$ cat config.mk
export PLATFORM = ihp-sg13g2
export DESIGN_NAME = rgb2hsv_seq
export DESIGN_NICKNAME = d
export VERILOG_FILES = /design/src/rtl/rgb2hsv_pkg.sv /design/src/rtl/rgb2hsv_seq_divider.sv /design/src/rtl/rgb2hsv_seq.sv
export SDC_FILE = /design/constraint.sdc
export NUM_CORES = 1
export LEC_CHECK = 0
export BUFFER_PORTS_ARGS = -buffer_cell sg13g2_buf_2
export CAP_MARGIN = 20
export CORE_UTILIZATION = 45
export CTS_BUF_LIST = sg13g2_buf_8
export DETAILED_ROUTE_END_ITERATION = 12
export GPL_ROUTABILITY_DRIVEN = 0
export GPL_TIMING_DRIVEN = 0
export PLACE_DENSITY = 0.73
export SETUP_SLACK_MARGIN = 0.5
export SYNTH_ARGS = -nofsm -noshare
export SYNTH_HDL_FRONTEND = slang
export SYNTH_SLANG_ARGS = --single-unit
$ cat constraint.sdc
create_clock -name clk -period 5.1 [get_ports clk]
set_input_delay 1.02 -clock clk [delete_from_list [all_inputs] [get_ports clk]]
set_output_delay 1.02 -clock clk [all_outputs]
set_load 0.03 [all_outputs]
$ cat src/rtl/rgb2hsv_pkg.sv
`default_nettype none
// ============================================================================
//  Module      : rgb2hsv_pkg
//  Description : Shared types, hue constants and width helpers for the
//                sequential RGB-to-HSV converter.
//  Revision    : 1.0 - initial release
// ============================================================================
package rgb2hsv_pkg;

    // Converter control states
    typedef enum logic [2:0] {
        IDLE  = 3'd0,
        PREP  = 3'd1,
        DIV_H = 3'd2,
        DIV_S = 3'd3,
        DONE  = 3'd4
    } state_t;

    // Which channel holds Cmax (ties resolve R > G > B)
    typedef enum logic [1:0] {
        SEC_R = 2'd0,
        SEC_G = 2'd1,
        SEC_B = 2'd2
    } sector_t;

    // Hue constants in whole degrees
    localparam int HUE_60  = 60;
    localparam int HUE_120 = 120;
    localparam int HUE_240 = 240;
    localparam int HUE_360 = 360;

    // Hue quotient width: 60*2^F fits in 6+F bits
    function automatic int qh_width(input int frac_w);
        return 6 + frac_w;
    endfunction

    // Saturation quotient width: one extra bit so 1.0 is representable
    function automatic int qs_width(input int s_frac);
        return s_frac + 1;
    endfunction

    // Hue output width: 360*2^F needs 9+F bits
    function automatic int hue_width(input int frac_w);
        return 9 + frac_w;
    endfunction

    // Saturation output width
    function automatic int sat_width(input int s_frac);
        return s_frac + 1;
    endfunction

    function automatic int max_int(input int a, input int b);
        return (a > b) ? a : b;
    endfunction

endpackage
`default_nettype wire

$ cat src/rtl/rgb2hsv_seq_divider.sv
`default_nettype none
// ============================================================================
//  Module      : seq_divider
//  Description : Restoring unsigned divider producing one quotient bit per
//                cycle. The number of quotient bits is chosen per operation
//                through i_len; the caller guarantees the quotient fits in
//                i_len bits (dividend < divisor * 2^i_len) and DVS_W <= DVD_W.
//                o_done flags the cycle whose closing edge retires the final
//                bit; o_quotient_next is the complete quotient in that cycle.
//  Revision    : 1.0 - initial release
// ============================================================================
module seq_divider
    import rgb2hsv_pkg::*;
#(
    parameter int DVD_W = 18,
    parameter int DVS_W = 8,
    parameter int Q_W   = 10,
    parameter int LEN_W = 4
) (
    input  logic             clk,
    input  logic             rst,
    input  logic             i_start,
    input  logic [LEN_W-1:0] i_len,
    input  logic [DVD_W-1:0] i_dividend,
    input  logic [DVS_W-1:0] i_divisor,
    output logic             o_done,
    output logic [Q_W-1:0]   o_quotient_next
);

    logic [DVD_W-1:0]     r_rem;
    logic [Q_W-1:0]       r_low;
    logic [DVS_W-1:0]     r_dvs;
    logic [LEN_W-1:0]     r_cnt;

    logic [DVD_W+Q_W-1:0] w_ext;
    logic [DVD_W:0]       w_trial;
    logic [DVD_W:0]       w_dvs_ext;
    logic                 w_ge;
    logic [DVD_W-1:0]     w_diff;
    logic [DVD_W-1:0]     w_rem_next;
    logic [Q_W-1:0]       w_low_next;

    // Split the dividend: bits above the quotient span seed the partial
    // remainder, the low i_len bits are left-aligned in r_low and shifted
    // out one per step while quotient bits fill in from the bottom.
    assign w_ext      = {i_dividend, {Q_W{1'b0}}} >> i_len;

    assign w_trial    = {r_rem, r_low[Q_W-1]};
    assign w_dvs_ext  = (DVD_W+1)'(r_dvs);
    assign w_ge       = (w_trial >= w_dvs_ext);
    // The true difference is below the divisor, so DVD_W bits are enough
    assign w_diff     = w_trial[DVD_W-1:0] - DVD_W'(r_dvs);
    assign w_rem_next = w_ge ? w_diff : w_trial[DVD_W-1:0];
    assign w_low_next = {r_low[Q_W-2:0], w_ge};

    assign o_done          = (r_cnt == LEN_W'(1));
    assign o_quotient_next = w_low_next;

    // Load on start (wins over a final step), otherwise step while bits remain
    always_ff @(posedge clk or posedge rst) begin
        if (rst) begin
            r_rem <= '0;
            r_low <= '0;
            r_dvs <= '0;
            r_cnt <= '0;
        end else if (i_start) begin
            r_rem <= w_ext[DVD_W+Q_W-1:Q_W];
            r_low <= w_ext[Q_W-1:0];
            r_dvs <= i_divisor;
            r_cnt <= i_len;
        end else if (r_cnt != '0) begin
            r_rem <= w_rem_next;
            r_low <= w_low_next;
            r_cnt <= r_cnt - LEN_W'(1);
        end
    end

endmodule
`default_nettype wire

$ cat src/rtl/rgb2hsv_seq.sv
`default_nettype none
// ============================================================================
//  Module      : rgb2hsv_seq
//  Description : Sequential RGB-to-HSV converter with valid/ready handshake.
//                One shared restoring divider computes the hue magnitude and
//                then the saturation; value is Cmax.
//  Revision    : 1.0 - initial release
// ============================================================================
module rgb2hsv_seq
    import rgb2hsv_pkg::*;
#(
    parameter int PIX_W  = 8,
    parameter int FRAC_W = 4,
    parameter int S_FRAC = 8
) (
    input  logic                clk,
    input  logic                rst,
    input  logic                in_valid,
    output logic                in_ready,
    input  logic [PIX_W-1:0]    r_in,
    input  logic [PIX_W-1:0]    g_in,
    input  logic [PIX_W-1:0]    b_in,
    output logic                out_valid,
    input  logic                out_ready,
    output logic [9+FRAC_W-1:0] h_out,
    output logic [S_FRAC:0]     s_out,
    output logic [PIX_W-1:0]    v_out
);

    localparam int QH    = qh_width(FRAC_W);
    localparam int QS    = qs_width(S_FRAC);
    localparam int HW    = hue_width(FRAC_W);
    localparam int SW    = sat_width(S_FRAC);
    localparam int Q_W   = max_int(QH, QS);
    localparam int LEN_W = $clog2(Q_W + 1);
    localparam int DVD_W = max_int(PIX_W + 6 + FRAC_W, PIX_W + S_FRAC);

    localparam logic [HW-1:0] c_h_full = HW'(HUE_360 << FRAC_W);

    // Control and captured pixel
    state_t           r_state;
    logic             r_in_ready;
    logic             r_out_valid;
    logic [PIX_W-1:0] r_r;
    logic [PIX_W-1:0] r_g;
    logic [PIX_W-1:0] r_b;

    // Values derived in PREP and kept for the remaining phases
    logic [PIX_W-1:0] r_cmax;
    logic [PIX_W-1:0] r_delta;
    sector_t          r_sector;
    logic             r_neg;
    logic [QH-1:0]    r_hue_q;

    // Output registers
    logic [HW-1:0]    r_h;
    logic [SW-1:0]    r_s;
    logic [PIX_W-1:0] r_v;

    // PREP-stage combinational results
    logic [PIX_W-1:0] w_cmax;
    logic [PIX_W-1:0] w_cmin;
    logic [PIX_W-1:0] w_delta;
    sector_t          w_sector;
    logic             w_neg;
    logic [PIX_W-1:0] w_mag;

    // Divider operand mux
    logic             w_div_start;
    logic             w_div_done;
    logic [LEN_W-1:0] w_div_len;
    logic [DVD_W-1:0] w_div_dvd;
    logic [PIX_W-1:0] w_div_dvs;
    logic [Q_W-1:0]   w_q_next;
    logic [DVD_W-1:0] w_hue_dvd;
    logic [DVD_W-1:0] w_sat_dvd;

    // Final hue / saturation assembly
    logic [HW-1:0]    w_h_base;
    logic [HW-1:0]    w_h_raw;
    logic [HW-1:0]    w_h_final;
    logic [SW-1:0]    w_s_final;

    assign w_cmax  = (r_r >= r_g) ? ((r_r >= r_b) ? r_r : r_b)
                                  : ((r_g >= r_b) ? r_g : r_b);
    assign w_cmin  = (r_r <= r_g) ? ((r_r <= r_b) ? r_r : r_b)
                                  : ((r_g <= r_b) ? r_g : r_b);
    assign w_delta = w_cmax - w_cmin;

    // Pick the sector and form |num| and its sign from the captured pixel
    always_comb begin
        w_sector = SEC_B;
        w_neg    = 1'b0;
        w_mag    = '0;
        if ((r_r >= r_g) && (r_r >= r_b)) begin
            w_sector = SEC_R;
            w_neg    = (r_g < r_b);
            w_mag    = w_neg ? (r_b - r_g) : (r_g - r_b);
        end else if (r_g >= r_b) begin
            w_sector = SEC_G;
            w_neg    = (r_b < r_r);
            w_mag    = w_neg ? (r_r - r_b) : (r_b - r_r);
        end else begin
            w_sector = SEC_B;
            w_neg    = (r_r < r_g);
            w_mag    = w_neg ? (r_g - r_r) : (r_r - r_g);
        end
    end

    assign w_hue_dvd = (DVD_W'(w_mag) * DVD_W'(HUE_60)) << FRAC_W;
    assign w_sat_dvd = DVD_W'(r_delta) << S_FRAC;

    // Hue division is launched from PREP, saturation chains off the last hue step
    assign w_div_start = (r_state == PREP) || ((r_state == DIV_H) && w_div_done);
    assign w_div_dvd   = (r_state == PREP) ? w_hue_dvd : w_sat_dvd;
    assign w_div_dvs   = (r_state == PREP) ? w_delta   : r_cmax;
    assign w_div_len   = (r_state == PREP) ? LEN_W'(QH) : LEN_W'(QS);

    seq_divider #(
        .DVD_W (DVD_W),
        .DVS_W (PIX_W),
        .Q_W   (Q_W),
        .LEN_W (LEN_W)
    ) u_div (
        .clk             (clk),
        .rst             (rst),
        .i_start         (w_div_start),
        .i_len           (w_div_len),
        .i_dividend      (w_div_dvd),
        .i_divisor       (w_div_dvs),
        .o_done          (w_div_done),
        .o_quotient_next (w_q_next)
    );

    // Place the hue magnitude relative to its sector offset; grey pixels give 0
    always_comb begin
        w_h_base = '0;
        case (r_sector)
            SEC_R:   w_h_base = r_neg ? HW'(HUE_360) : '0;
            SEC_G:   w_h_base = HW'(HUE_120);
            default: w_h_base = HW'(HUE_240);
        endcase
        w_h_raw = r_neg ? ((w_h_base << FRAC_W) - HW'(r_hue_q))
                        : ((w_h_base << FRAC_W) + HW'(r_hue_q));
        if ((r_delta == '0) || (w_h_raw == c_h_full)) begin
            w_h_final = '0;
        end else begin
            w_h_final = w_h_raw;
        end
    end

    // Cmax = 0 implies delta = 0, so one test covers both degenerate cases
    assign w_s_final = (r_delta == '0) ? '0 : w_q_next[SW-1:0];

    // Converter FSM with registered handshake flags and result registers
    always_ff @(posedge clk or posedge rst) begin
        if (rst) begin
            r_state     <= IDLE;
            r_in_ready  <= 1'b1;
            r_out_valid <= 1'b0;
            r_r         <= '0;
            r_g         <= '0;
            r_b         <= '0;
            r_cmax      <= '0;
            r_delta     <= '0;
            r_sector    <= SEC_R;
            r_neg       <= 1'b0;
            r_hue_q     <= '0;
            r_h         <= '0;
            r_s         <= '0;
            r_v         <= '0;
        end else begin
            case (r_state)
                IDLE: begin
                    if (in_valid) begin
                        r_r        <= r_in;
                        r_g        <= g_in;
                        r_b        <= b_in;
                        r_in_ready <= 1'b0;
                        r_state    <= PREP;
                    end
                end
                PREP: begin
                    r_cmax   <= w_cmax;
                    r_delta  <= w_delta;
                    r_sector <= w_sector;
                    r_neg    <= w_neg;
                    r_state  <= DIV_H;
                end
                DIV_H: begin
                    if (w_div_done) begin
                        r_hue_q <= w_q_next[QH-1:0];
                        r_state <= DIV_S;
                    end
                end
                DIV_S: begin
                    if (w_div_done) begin
                        r_h         <= w_h_final;
                        r_s         <= w_s_final;
                        r_v         <= r_cmax;
                        r_out_valid <= 1'b1;
                        r_state     <= DONE;
                    end
                end
                DONE: begin
                    if (out_ready) begin
                        r_out_valid <= 1'b0;
                        r_in_ready  <= 1'b1;
                        r_state     <= IDLE;
                    end
                end
                default: begin
                    r_out_valid <= 1'b0;
                    r_in_ready  <= 1'b1;
                    r_state     <= IDLE;
                end
            endcase
        end
    end

    assign in_ready  = r_in_ready;
    assign out_valid = r_out_valid;
    assign h_out     = r_h;
    assign s_out     = r_s;
    assign v_out     = r_v;

endmodule
`default_nettype wire

Word level (Yosys, flattened, before mapping)
Cells that the tools add are included.
{"block": "op_classes", "n_addsub": 11, "mul": 1, "order_cmp": 10, "n_eq_ne": 11, "shifts": 1, "muxes": 41, "bitwise": 2, "n_reduce_logical": 17}
{"operator": "two-way mux 8 bit", "n": 12}
{"operator": "two-way mux 18 bit", "n": 4}
{"operator": "subtractor 8 bit", "n": 7}
{"operator": ">> shifter 28 x 4 -> 28 bit", "n": 1}
{"operator": "two-way mux 13 bit", "n": 2}
{"operator": ">= comparator 8 bit", "n": 3}
{"operator": "less-or-equal comparator 8 bit", "n": 3}
{"operator": "less-than comparator 8 bit", "n": 3}
{"operator": "two-way mux 10 bit", "n": 2}
{"operator": ">= comparator 19 x 8 -> 1 bit", "n": 1}
{"operator": "two-way mux 9 bit", "n": 2}
{"operator": "one-hot mux 9 bit (2 select lines)", "n": 1}
{"operator": "subtractor 18 x 8 -> 18 bit", "n": 1}
{"operator": "one-hot mux 3 bit (5 select lines)", "n": 1}
{"operator": "adder 13 x 10 -> 13 bit", "n": 1}
{"operator": "equality test 13 bit, second input constant", "n": 1}
{"operator": "subtractor 13 x 10 -> 13 bit", "n": 1}
{"operator": "multiplier 8 x 4 -> 12 bit, second input constant", "n": 1}
{"operator": "two-way mux 3 bit", "n": 4}
{"operator": "zero test 8 bit", "n": 1}
{"operator": "two-way mux 4 bit", "n": 2}
{"operator": "!= test 2 bit, second input constant", "n": 4}
{"operator": "equality test 3 x 2 -> 1 bit, second input constant", "n": 2}
{"operator": "two-way mux 1 bit", "n": 6}
{"operator": "other kinds (18)", "n": 28}
{"block": "totals", "regBits": 128, "inputBits": 28, "output_inout_bits": 32, "word_cells": 112}

Depth between registers and ports, before layout
Gate-level depths: netlist of the first run.
{"block": "depth", "ltp_word": 8, "ltp_mapped": 23, "ltp_nobuf": 15}

By module
A second synthesis of the first run with hierarchy kept.
{"block": "hier_totals", "hier_cells": 1385, "hier_area_um2": 19405.2}
{"mod": "rgb2hsv_seq", "instances": 1, "cells_each": 980, "area_each_um2": 13576.2, "seq_area_each_um2": 4311.0}
{"mod": "seq_divider", "instances": 1, "cells_each": 405, "area_each_um2": 5829.0, "seq_area_each_um2": 1959.6}

Worst setup path after synthesis of the first run
OpenSTA, ideal clock, no wires.
{"block": "synth_timing", "kind": "reg-to-reg", "start": "register r_b[2]", "end": "register u_div.r_rem[6]", "setup_time_ns": 0.121, "arrival_ns": 2.511, "required_ns": 4.979, "setup_slack_ns": 2.467, "stages_incl_launch_ff": 19, "path_buffers": 3, "synth_period_minus_slack_ns": 2.633, "path_cell_list": "dfrbpq_1 > buf_8 > xnor2_1 > and2_1 > a21o_1 > a221oi_1 > buf_4 > mux2_1 > xor2_1 > a221oi_1 > and2_1 > buf_2 > or4_1 > and3_1 > nand4_1 > a221oi_1 > o21ai_1 > and4_1 > or3_1"}
{"block": "synth_via", "elab_chain_cells": 8, "word_cells_on_any_way": 17, "cone_classes": "add/sub: 4; mul: 1; order compare: 4; shift: 1; mux: 6; reduce/logical: 1"}
{"element": "from (decl)", "line_no": "rgb2hsv_seq.sv:46", "text": "logic [PIX_W-1:0] r_b;"}
{"element": "from (signal assigned)", "line_no": "rgb2hsv_seq.sv:178", "text": "r_b <= b_in;"}
{"element": "subtractor 8 bit or less-than comparator 8 bit (tied branches)", "line_no": "rgb2hsv_seq.sv:102, rgb2hsv_seq.sv:101"}
{"element": "two-way mux 8 bit", "line_no": "rgb2hsv_seq.sv:102", "text": "w_mag = w_neg ? (r_r - r_b) : (r_b - r_r);"}
{"element": "two-way mux 8 bit", "line_no": "rgb2hsv_seq.sv:99", "text": "end else if (r_g >= r_b) begin"}
{"element": "two-way mux 8 bit *", "line_no": "rgb2hsv_seq.sv:95", "text": "if ((r_r >= r_g) && (r_r >= r_b)) begin"}
{"element": "multiplier 8 x 4 -> 12 bit *", "line_no": "rgb2hsv_seq.sv:110", "text": "assign w_hue_dvd = (DVD_W'(w_mag) * DVD_W'(HUE_60)) << FRAC_W;"}
{"element": "two-way mux 18 bit *", "line_no": "rgb2hsv_seq.sv:115", "text": "assign w_div_dvd = (r_state == PREP) ? w_hue_dvd : w_sat_dvd;"}
{"element": ">> shifter 28 x 4 -> 28 bit *", "line_no": "rgb2hsv_seq_divider.sv:46", "text": "assign w_ext = {i_dividend, {Q_W{1'b0}}} >> i_len;"}
{"element": "two-way mux 18 bit *", "line_no": "rgb2hsv_seq_divider.sv:66", "text": "end else if (i_start) begin"}
{"element": "to (signal assigned)", "line_no": "rgb2hsv_seq_divider.sv:67", "text": "r_rem <= w_ext[DVD_W+Q_W-1:Q_W];"}
{"element": "to (signal assigned)", "line_no": "rgb2hsv_seq_divider.sv:72", "text": "r_rem <= w_rem_next;"}
{"element": "to (decl)", "line_no": "rgb2hsv_seq_divider.sv:30", "text": "logic [DVD_W-1:0] r_rem;"}
Every way passes the cells marked *; elsewhere a longest branch is shown, timed or not.
A chain may end at the register's enable or synchronous reset.

Worst setup path in the final report of the first run
{"block": "layout_timing", "start": "register r_r[4]", "end": "register u_div.r_rem[5]"}
{"block": "layout_via", "elab_chain_cells": 8, "word_cells_on_any_way": 17, "cone_classes": "add/sub: 4; mul: 1; order compare: 4; shift: 1; mux: 6; reduce/logical: 1"}
{"element": "from (decl)", "line_no": "rgb2hsv_seq.sv:44", "text": "logic [PIX_W-1:0] r_r;"}
{"element": "from (signal assigned)", "line_no": "rgb2hsv_seq.sv:176", "text": "r_r <= r_in;"}
{"element": "subtractor 8 bit, or another cell as far along", "line_no": "rgb2hsv_seq.sv:106", "text": "w_mag = w_neg ? (r_g - r_r) : (r_r - r_g);"}
{"element": "two-way mux 8 bit, on equally long branches", "line_no": "rgb2hsv_seq.sv:106, rgb2hsv_seq.sv:102"}
{"element": "two-way mux 8 bit", "line_no": "rgb2hsv_seq.sv:99"}
{"element": "two-way mux 8 bit *", "line_no": "rgb2hsv_seq.sv:95"}
{"element": "multiplier 8 x 4 -> 12 bit *", "line_no": "rgb2hsv_seq.sv:110"}
{"element": "two-way mux 18 bit *", "line_no": "rgb2hsv_seq.sv:115"}
{"element": ">> shifter 28 x 4 -> 28 bit *", "line_no": "rgb2hsv_seq_divider.sv:46"}
{"element": "two-way mux 18 bit *", "line_no": "rgb2hsv_seq_divider.sv:66"}
Marked as above.

==> results of run 1 <==
[logic make-up (layout without fill, tap and decap cells)]
family / count (synthesis) / in the layout / synth area share, %
buffers and inverters: 190 / 413 / 9.61
AOI/OAI and AO/OA: 335 / 335 / 18.4
xor gates and xnor gates: 70 / 70 / 5.37
DFF: 128 / 128 / 33.1
and+or+nand+nor: 564 / 564 / 26.8
muxes: 70 / 70 / 6.71
[synth_stat cells (8+ instances only)]
library cell,n
a21o_1,29
a21oi_1,101
a221oi_1,48
a22oi_1,40
and2_1,28
and3_1,13
and4_1,8
buf_1,63
buf_2,23
buf_4,24
buf_8,16
dfrbpq_1,128
inv_1,62
mux2_1,70
nand2_1,133
nand2b_1,50
nand3_1,37
nand3b_1,8
nand4_1,18
nor2_1,97
nor2b_1,50
nor3_1,43
nor4_1,33
o21ai_1,115
or2_1,14
or3_1,8
xnor2_1,49
xor2_1,21
[critical path: cells and delay by family (launching register included)]
kind,cells,cell delay (ns)
AO/OA/AOI/OAI,5,0.69
XOR/XNOR,1,0.30
buffers and inverters,15,2.15
flip-flops,1,0.18
AND/OR/NAND/NOR,5,0.85
[flip-flops by register name, indices dropped and copies added (netlist names), 9 cells and up]
signal and cells:
s_out 9, u_div.r_rem 18, r_hue_q 10, u_div.r_low 10, h_out 13
[metal layers]
layer / wire [um] / share of wire [%] / vias to the layer above
Metal5: 56 / 0.12 / -
Metal4: 3930 / 8.3 / 14
Metal3: 21100 / 44 / 658
Metal2: 22400 / 47 / 5165
Metal1: - / - / 5303
[stage by stage]
| stage | utilization (%) | cells | setup WS [ns] |
|---|---|---|---|
| 4_1_cts | 52.4 | 1580 | 0.886 |
| 2_1_floorplan | - | 1357 | 1.68 |
| 5_1_grt | 52.4 | 1580 | 0.560 |
| 6_report | 52.4 | 1580 | 0.792 |
| 3_3_place_gp | 47.5 | 1416 | 0.820 |
| 3_5_place_dp | 49.6 | 1531 | 0.926 |
[cells in the final DEF, fill, tap and decap left out, types with 43 or more instances in the layout]
| cell | netlist | final |
|---|---|---|
| mux2_1 | 70 | 70 |
| buf_1 | 63 | 178 |
| buf_8 | 16 | 65 |
| inv_1 | 62 | 62 |
| nor2b_1 | 50 | 50 |
| a21oi_1 | 101 | 101 |
| nor3_1 | 43 | 43 |
| a221oi_1 | 48 | 48 |
| dfrbpq_1 | 128 | 128 |
| o21ai_1 | 115 | 115 |
| nor2_1 | 97 | 97 |
| xnor2_1 | 49 | 49 |
| buf_2 | 23 | 82 |
| nand2b_1 | 50 | 50 |
| nand2_1 | 133 | 133 |
[cell type report]
class	instances	area [um2]
fillers	2353	19500
multi-input cells	1039	10800
flip-flops and latches	128	6270
plain buffers	128	1480
repair buffers	174	1370
clock buffers	49	1160
inverters	62	337
[worst min-delay path by stage]
stage                                    start                          to  slack [ns]  depth (start not counted)
finish                    h_out[4]$_DFFE_PP0P_        h_out[4]$_DFFE_PP0P_        0.28                          2
global route              h_out[6]$_DFFE_PP0P_        h_out[6]$_DFFE_PP0P_        0.30                          2
CTS                       h_out[1]$_DFFE_PP0P_        h_out[1]$_DFFE_PP0P_        0.28                          2
detailed placement        h_out[1]$_DFFE_PP0P_        h_out[1]$_DFFE_PP0P_        0.28                          2
global placement          h_out[7]$_DFFE_PP0P_        h_out[7]$_DFFE_PP0P_        0.27                          2
floorplan           u_div.r_dvs[2]$_DFFE_PP0P_  u_div.r_dvs[2]$_DFFE_PP0P_        0.26                          2
==> metrics.txt, run 1 <==
status finished, violations left; failing checks max-fanout violations; grt Metal3 use 17.0%; DR vias/cell 7.05; Die H between 200 and 250 um; final hold slack 0.282 ns; Slew @ Worst Pin 0.453 ns; initial antenna violation count 0; Critical Path Start Type flip-flop; clk slew on worst S/H paths around 0.030 ns; first-pass GRT wire length 73000 um; Clock Skews 0.0127 ns; ant diodes 0; period utilisation layout 84.5%; # port buffers between 50 and 60; Fin. Hold Viols 0; Synthesis Warnings 1; largest net degree at the start of global routing 17; Arr. time, crit path 4.49 ns; Root Buffer buf_8; Synth area leaders dfrbpq_1 (33%), mux2_1 (6.7%), o21ai_1 (5.5%); max-fanout violation count 1; Hold WC Path Type reg2reg; CP Max Fanout 8; Clock Sinks 128; total track usage 10.8%; Slew Limit Headroom 81.9%; DR pass1 iterations 5; max_cap viols 0; Final nets ~1600; Setup Buffers After CTS 0; CP most frequent cell buf_1; vias in the first global route 10700; share of cells above drive strength 1 12.2%; tap cells 0; htree depth 5; number of buffers created by CTS roughly 50; post-detail-place hpwl 37800 um; PostCTS Resize Cnt 0; Area Overhead vs Synth 13.3%; #FFs+latches synth 128; IO Pins 60; R2R Path Start r_r[4]$_DFFE_PP0P_; routed length per instance 30.0 um; Main synth FF type dfrbpq_1; RSZ-0062 raised after global routing no; DR iter-0 viols 962; f_max ~0.23 GHz; beginning of the critical path r_r[4]$_DFFE_PP0P_; FF-to-FF setup slack 0.79 ns; TritonCTS clock tree done; Die Area 0.0577 mm2; Initial Utilization 46.2%; Crit. End Element flip-flop; Final Cell Area between 0.02 and 0.025 mm2; final setup TNS 0 ns; Synth Net Count 1385; area fraction of the dominant cell type after synthesis 33.1%; Crit Path Category reg2reg; Metal2 usage 26.6%; busiest grt layer Metal2; Site Rows 53; RR Endpoint u_div.r_rem[5]$_DFFE_PP0P_; Clock Latency Late Sink 0.31 ns; Gate Count Post-Synth 1357; Setup Viol. Count Final 0; gr ovfl total 0; Metal4 Resource Use GR less than 1%; cts hold-fix bufs 0; clock buffer depth 3; count of pins over their slew limit 0; post-synth cell types 37; Worst Setup EP u_div.r_rem[5]$_DFFE_PP0P_; cell taking the most area after synthesis dfrbpq_1; Mapped Area 0.0189 mm2; Post-Syn Area per Cell 14.0 um2; antenna-violating nets left 0; vias 11100; core area ~0.041 mm2; Tmin final 4.31 ns; Worst Path Required 5.28 ns; post-synthesis sequential area ratio 33.1%; Die Width 240 um; R2R depth 26; Routed WL 47400 um; slowest CP cell xnor2_1; DRC 0; crit-path max cell delay around 0.30 ns; placed instance area 0.0203 mm2
Power of run 1 is not shown: default switching activity piles up to over one toggle a cycle in this logic, so the estimate is an artifact.
==> inputs of run 2 (changes only) <==
==> constraint.sdc (replaced) <==
create_clock -name clk -period 4.3 [get_ports clk]
set_input_delay 0.86 -clock clk [delete_from_list [all_inputs] [get_ports clk]]
set_output_delay 0.86 -clock clk [all_outputs]
set_load 0.03 [all_outputs]
==> metrics.txt, run 2 (synthesis gave the netlist of run 1 again) <==
Arr. time, crit path around 3.8 ns; TritonCTS clock tree done; tap cells 0; gr ovfl total 0; DR pass1 iterations 5; # port buffers 59; Root Buffer buf_8; Metal2 WL 22700 um; DR vias/cell around 7.0; share of cells above drive strength 1 14.5%; wire length on Metal3 roughly 21000 um; number of buffers created by CTS 49; flip-flop count of the largest register after layout 18; Die H 240 um; RSZ-0062 raised after global routing no; clk slew on worst S/H paths ~0.030 ns; largest net degree at the start of global routing 17; Crit Path Category reg2reg; Critical Path Start Type flip-flop; vias 11200; cts hold-fix bufs 0; Post-Place Cells 1531; Crit. End Element flip-flop; DR iter-0 viols 896; clock buffer depth 3; IO Pins 60; Area Overhead vs Synth 14.9%; Clock Skews roughly 0.012 ns; Site Rows 53; Tmin final 3.61 ns; final setup TNS 0 ns; Slew @ Worst Pin about 0.46 ns; Slew Limit Headroom 81.7%; period utilisation layout 83.9%; initial antenna violation count 0; failing checks max-fanout violations; Reg with most FFs u_div.r_rem; Die Area 0.0577 mm2; Setup Viol. Count Final 0; htree depth 5; Die Width about 240 um; CP Max Fanout 8; max-fanout violation count 1; commonest non-fill, non-tap cell in the layout buf_1; most frequent cells in the layout buf_1 (171), nand2_1 (132), dfrbpq_1 (128), o21ai_1 (115), buf_2 (109); core area roughly 0.041 mm2; Final nets around 1600; ant diodes 0; post-detail-place hpwl 37800 um; total track usage 10.8%; Fin. Hold Viols 0; f_max around 0.28 GHz; WL Metal4 4000 um; Finished Core Util 53.1%; count of pins over their slew limit 0; Setup WS pre-CTS approximately 0.13 ns; Hold WC Path Type reg2reg; DRC 0; max_cap viols 0; Clock Sinks 128; Worst Path Required 4.49 ns; routed length per instance ~30 um; Initial Utilization a little under half; vias in the first global route 10700; final worst slack 0.694 ns; final std cells w/o fill ~1600; status finished, violations left; Routed WL 47800 um; Clock Latency Late Sink 0.31 ns; first-pass GRT wire length roughly 73000 um; antenna-violating nets left 0
## run 2: cell count changes in the layout (fill, tap and decap cells not counted), moves of 3 or more
cell     delta
nor2b_1     -3
nor2b_2     +3
buf_2      +27
buf_4       +4
buf_1       -7
## run 2: final timing paths
check | slack [ns] | to | start | cells past startpoint
worst min-delay path | 0.28 | h_out[4]$_DFFE_PP0P_ | h_out[4]$_DFFE_PP0P_ | 2
worst max-delay path | 0.69 | u_div.r_rem[6]$_DFFE_PP0P_ | r_b[6]$_DFFE_PP0P_ | 21
max in group asynchronous | 2.62 | h_out[4]$_DFFE_PP0P_ | rst | 6
min in group asynchronous | 1.04 | r_g[4]$_DFFE_PP0P_ | rst | 3
worst min register to register | 0.28 | h_out[4]$_DFFE_PP0P_ | h_out[4]$_DFFE_PP0P_ | 2
worst max register to register | 0.69 | u_div.r_rem[6]$_DFFE_PP0P_ | r_b[6]$_DFFE_PP0P_ | 21
## run 2: layout make-up
type	instances	area, um2
Inverter	62	339
Multi-Input combinational cell	1039	10900
Clock buffer	49	1160
Timing Repair Buffer	198	1620
Fill cell	2337	19200
Sequential cell	128	6270
Buffer	128	1480
## run 2: metrics by stage
| stage | hold slack (ns) | instance area, um2 |
|---|---|---|
| after floorplan | 0.263 | 18900 |
| after global placement | 0.271 | 19500 |
| after detailed placement | 0.276 | 20300 |
| after CTS | 0.283 | 21600 |
| after global routing | 0.298 | 21700 |
| final | 0.282 | 21700 |
## run 2: layer usage
layer   GRT usage, %  share of wire [%]  up-vias
Metal3          17.0                 44      654
Metal1             -                  -     5354
Metal4         0.552                8.4        8
Metal2          26.7                 47     5192
Metal5             0              0.048        -
## run 2: critical path: stages, from the launching register on
cell and delay, ns:
dfrbpq_1 0.22, buf_8 0.11, buf_2 0.13, xnor2_1 0.17, buf_1 0.11, nand4_1 0.14
buf_4 0.13, nor3_1 0.27, nor2_2 0.19, a221oi_1 0.28, nand2b_1 0.14, buf_4 0.11
buf_1 0.17, buf_4 0.16, buf_1 0.21, nand2_1 0.12, a221oi_1 0.16, a21oi_1 0.08
a221oi_1 0.18, o21ai_1 0.16, and4_1 0.12, or3_1 0.13
## run 2: repair_timing
action,4_1_cts,5_1_grt
setup buffers,6,18
resized for setup,16,26
pin swaps,6,19
endpoints found under the hold margin,0,0
setup endpoints to repair,7,7
Power of run 2 is left out for the same reason.
==> inputs of run 3 (changes only) <==
--- a/config.mk
+++ b/config.mk
@@ -12,7 +12,7 @@
 export DETAILED_ROUTE_END_ITERATION = 12
 export GPL_ROUTABILITY_DRIVEN = 0
 export GPL_TIMING_DRIVEN = 0
-export PLACE_DENSITY = 0.73
+export PLACE_DENSITY = 0.76
 export SETUP_SLACK_MARGIN = 0.5
 export SYNTH_ARGS = -nofsm -noshare
 export SYNTH_HDL_FRONTEND = slang
==> constraint.sdc (replaced) <==
create_clock -name clk -period 3.1 [get_ports clk]
set_input_delay 0.62 -clock clk [delete_from_list [all_inputs] [get_ports clk]]
set_output_delay 0.62 -clock clk [all_outputs]
set_load 0.03 [all_outputs]
==> metrics.txt, run 3 (synthesis gave the netlist of run 1 again) <==
status finished, violations left; number of buffers created by CTS 49; first-pass GRT wire length slightly below 80000 um; CP Max Fanout 7; Clock Skews 0.0213 ns; FF/Latch Area roughly 0.0063 mm2; slowest CP cell nor4_1; routed length per instance roughly 30 um; clock buffer depth 3; hold path endpoint h_out[2]$_DFFE_PP0P_; Slew @ Worst Pin 0.392 ns; Hold WC Path Type reg2reg; # port buffers 59; initial antenna violation count 0; ant diodes 0; antenna-violating nets left 0; count of pins over their slew limit 0; CP most frequent cell buf_1; Fin. Hold Viols 0; Tmin final 3.38 ns; most frequent cells in the layout buf_1 (243), nand2_1 (123), dfrbpq_1 (122), buf_2 (118), o21ai_1 (115); Critical Path Start Type flip-flop; post-detail-place hpwl 37100 um; R2R Path Start r_b[3]$_DFFE_PP0P_; Final nets 1772; RR Endpoint u_div.r_rem[4]$_DFFE_PP0P_; Finished Core Util approximately three fifths; DR pass1 iterations 5; vias in the first global route 11100; period utilisation layout 109%; Area Overhead vs Synth 28.2%; max-fanout violation count 1; tap cells 0; cts hold-fix bufs 0; Clock Latency Late Sink 0.31 ns; final worst slack -0.278 ns; f_max 0.296 GHz; Site Rows between 50 and 60; final setup TNS -1.51 ns; Die Width between 200 and 250 um; core area 0.0410 mm2; IO Pins 60; DRC 0; RSZ-0062 raised after global routing yes; Hold Path Stages 2; flip-flop count of the largest register after layout 18; total track usage 11.4%; Routed WL around 52000 um; gr ovfl total 0; number of fill cells 2099; share of cells above drive strength 1 between 20% and 30%; Slew Limit Headroom 84.4%; DR vias/cell 7.03; Setup Viol. Count Final 10; R2R depth 30; Crit Path Category reg2reg; Die Area ~0.058 mm2; total area of multi-input combinational cells 0.0112 mm2; Worst Path Required 3.28 ns; Arr. time, crit path 3.56 ns; Die H 240 um; Root Buffer buf_8; commonest non-fill, non-tap cell in the layout buf_1; Crit. End Element flip-flop; max_cap viols 0; failing checks max-fanout violations, negative setup slack; TritonCTS clock tree done; crit-path max cell delay 0.29 ns; largest net degree at the start of global routing 17; htree depth 5; Reg with most FFs u_div.r_rem; FF-to-FF setup slack -0.28 ns; DR iter-0 viols 1312; Clock Sinks 128; vias 12200; min-delay src h_out[2]$_DFFE_PP0P_; clk slew on worst S/H paths 0.03 ns; Initial Utilization 46.2%
-- run 3: what timing repair did --
item,in CTS,in global routing
setup buffers,117,45
resized for setup,188,78
pin swaps,70,52
setup endpoints to repair,37,37
endpoints found under the hold margin,0,0
-- run 3: stage by stage --
stage | setup WS (ns) | std cells | hold WS [ns] | area (um2)
after global routing | -0.365 | 1742 | 0.298 | 24300
after CTS | -0.0940 | 1697 | 0.282 | 23400
after detailed placement | -1.07 | 1531 | 0.276 | 20300
after global placement | -0.0164 | 1416 | 0.271 | 19500
final | -0.278 | 1742 | 0.277 | 24300
after floorplan | 0.500 | 1357 | 0.263 | 18900
-- run 3: worst max path at each step --
stage / startpoint / end / slack, ns / depth (start not counted)
floorplan: r_b[2]$_DFFE_PP0P_ / u_div.r_rem[6]$_DFFE_PP0P_ / 0.50 / 18
global placement: r_r[3]$_DFFE_PP0P_ / u_div.r_rem[6]$_DFFE_PP0P_ / -0.02 / 19
detailed placement: r_r[4]$_DFFE_PP0P_ / u_div.r_rem[5]$_DFFE_PP0P_ / -1.07 / 27
CTS: r_r[4]$_DFFE_PP0P_ / u_div.r_rem[4]$_DFFE_PP0P_ / -0.09 / 33
global route: r_b[3]$_DFFE_PP0P_ / u_div.r_rem[4]$_DFFE_PP0P_ / -0.37 / 32
finish: r_b[3]$_DFFE_PP0P_ / u_div.r_rem[4]$_DFFE_PP0P_ / -0.28 / 30
-- run 3: area by class of cell --
type	count	area share [%]
Timing Repair Buffer	336	14.4
Clock buffer	49	4.76
Multi-Input combinational cell	1039	46.1
Sequential cell	128	25.9
Inverter	62	1.41
Buffer	128	7.45
-- run 3: routing by layer --
layer,global-route usage (%),wire (um),vias up
Metal1,-,-,5649
Metal2,28.1,23700,5605
Metal3,17.3,22000,965
Metal4,1.40,6330,28
Metal5,0,173,-
-- run 3: critical path, delay by kind of cell, from the launching register on --
| family | cells | cell delay (ns) |
|---|---|---|
| buffers and inverters | 15 | 1.22 |
| AND/OR/NAND/NOR | 9 | 1.06 |
| XOR/XNOR | 2 | 0.35 |
| AO/OA/AOI/OAI | 3 | 0.27 |
| multiplexers | 1 | 0.18 |
| flip-flops | 1 | 0.17 |
Power of run 3 is left out for the same reason.
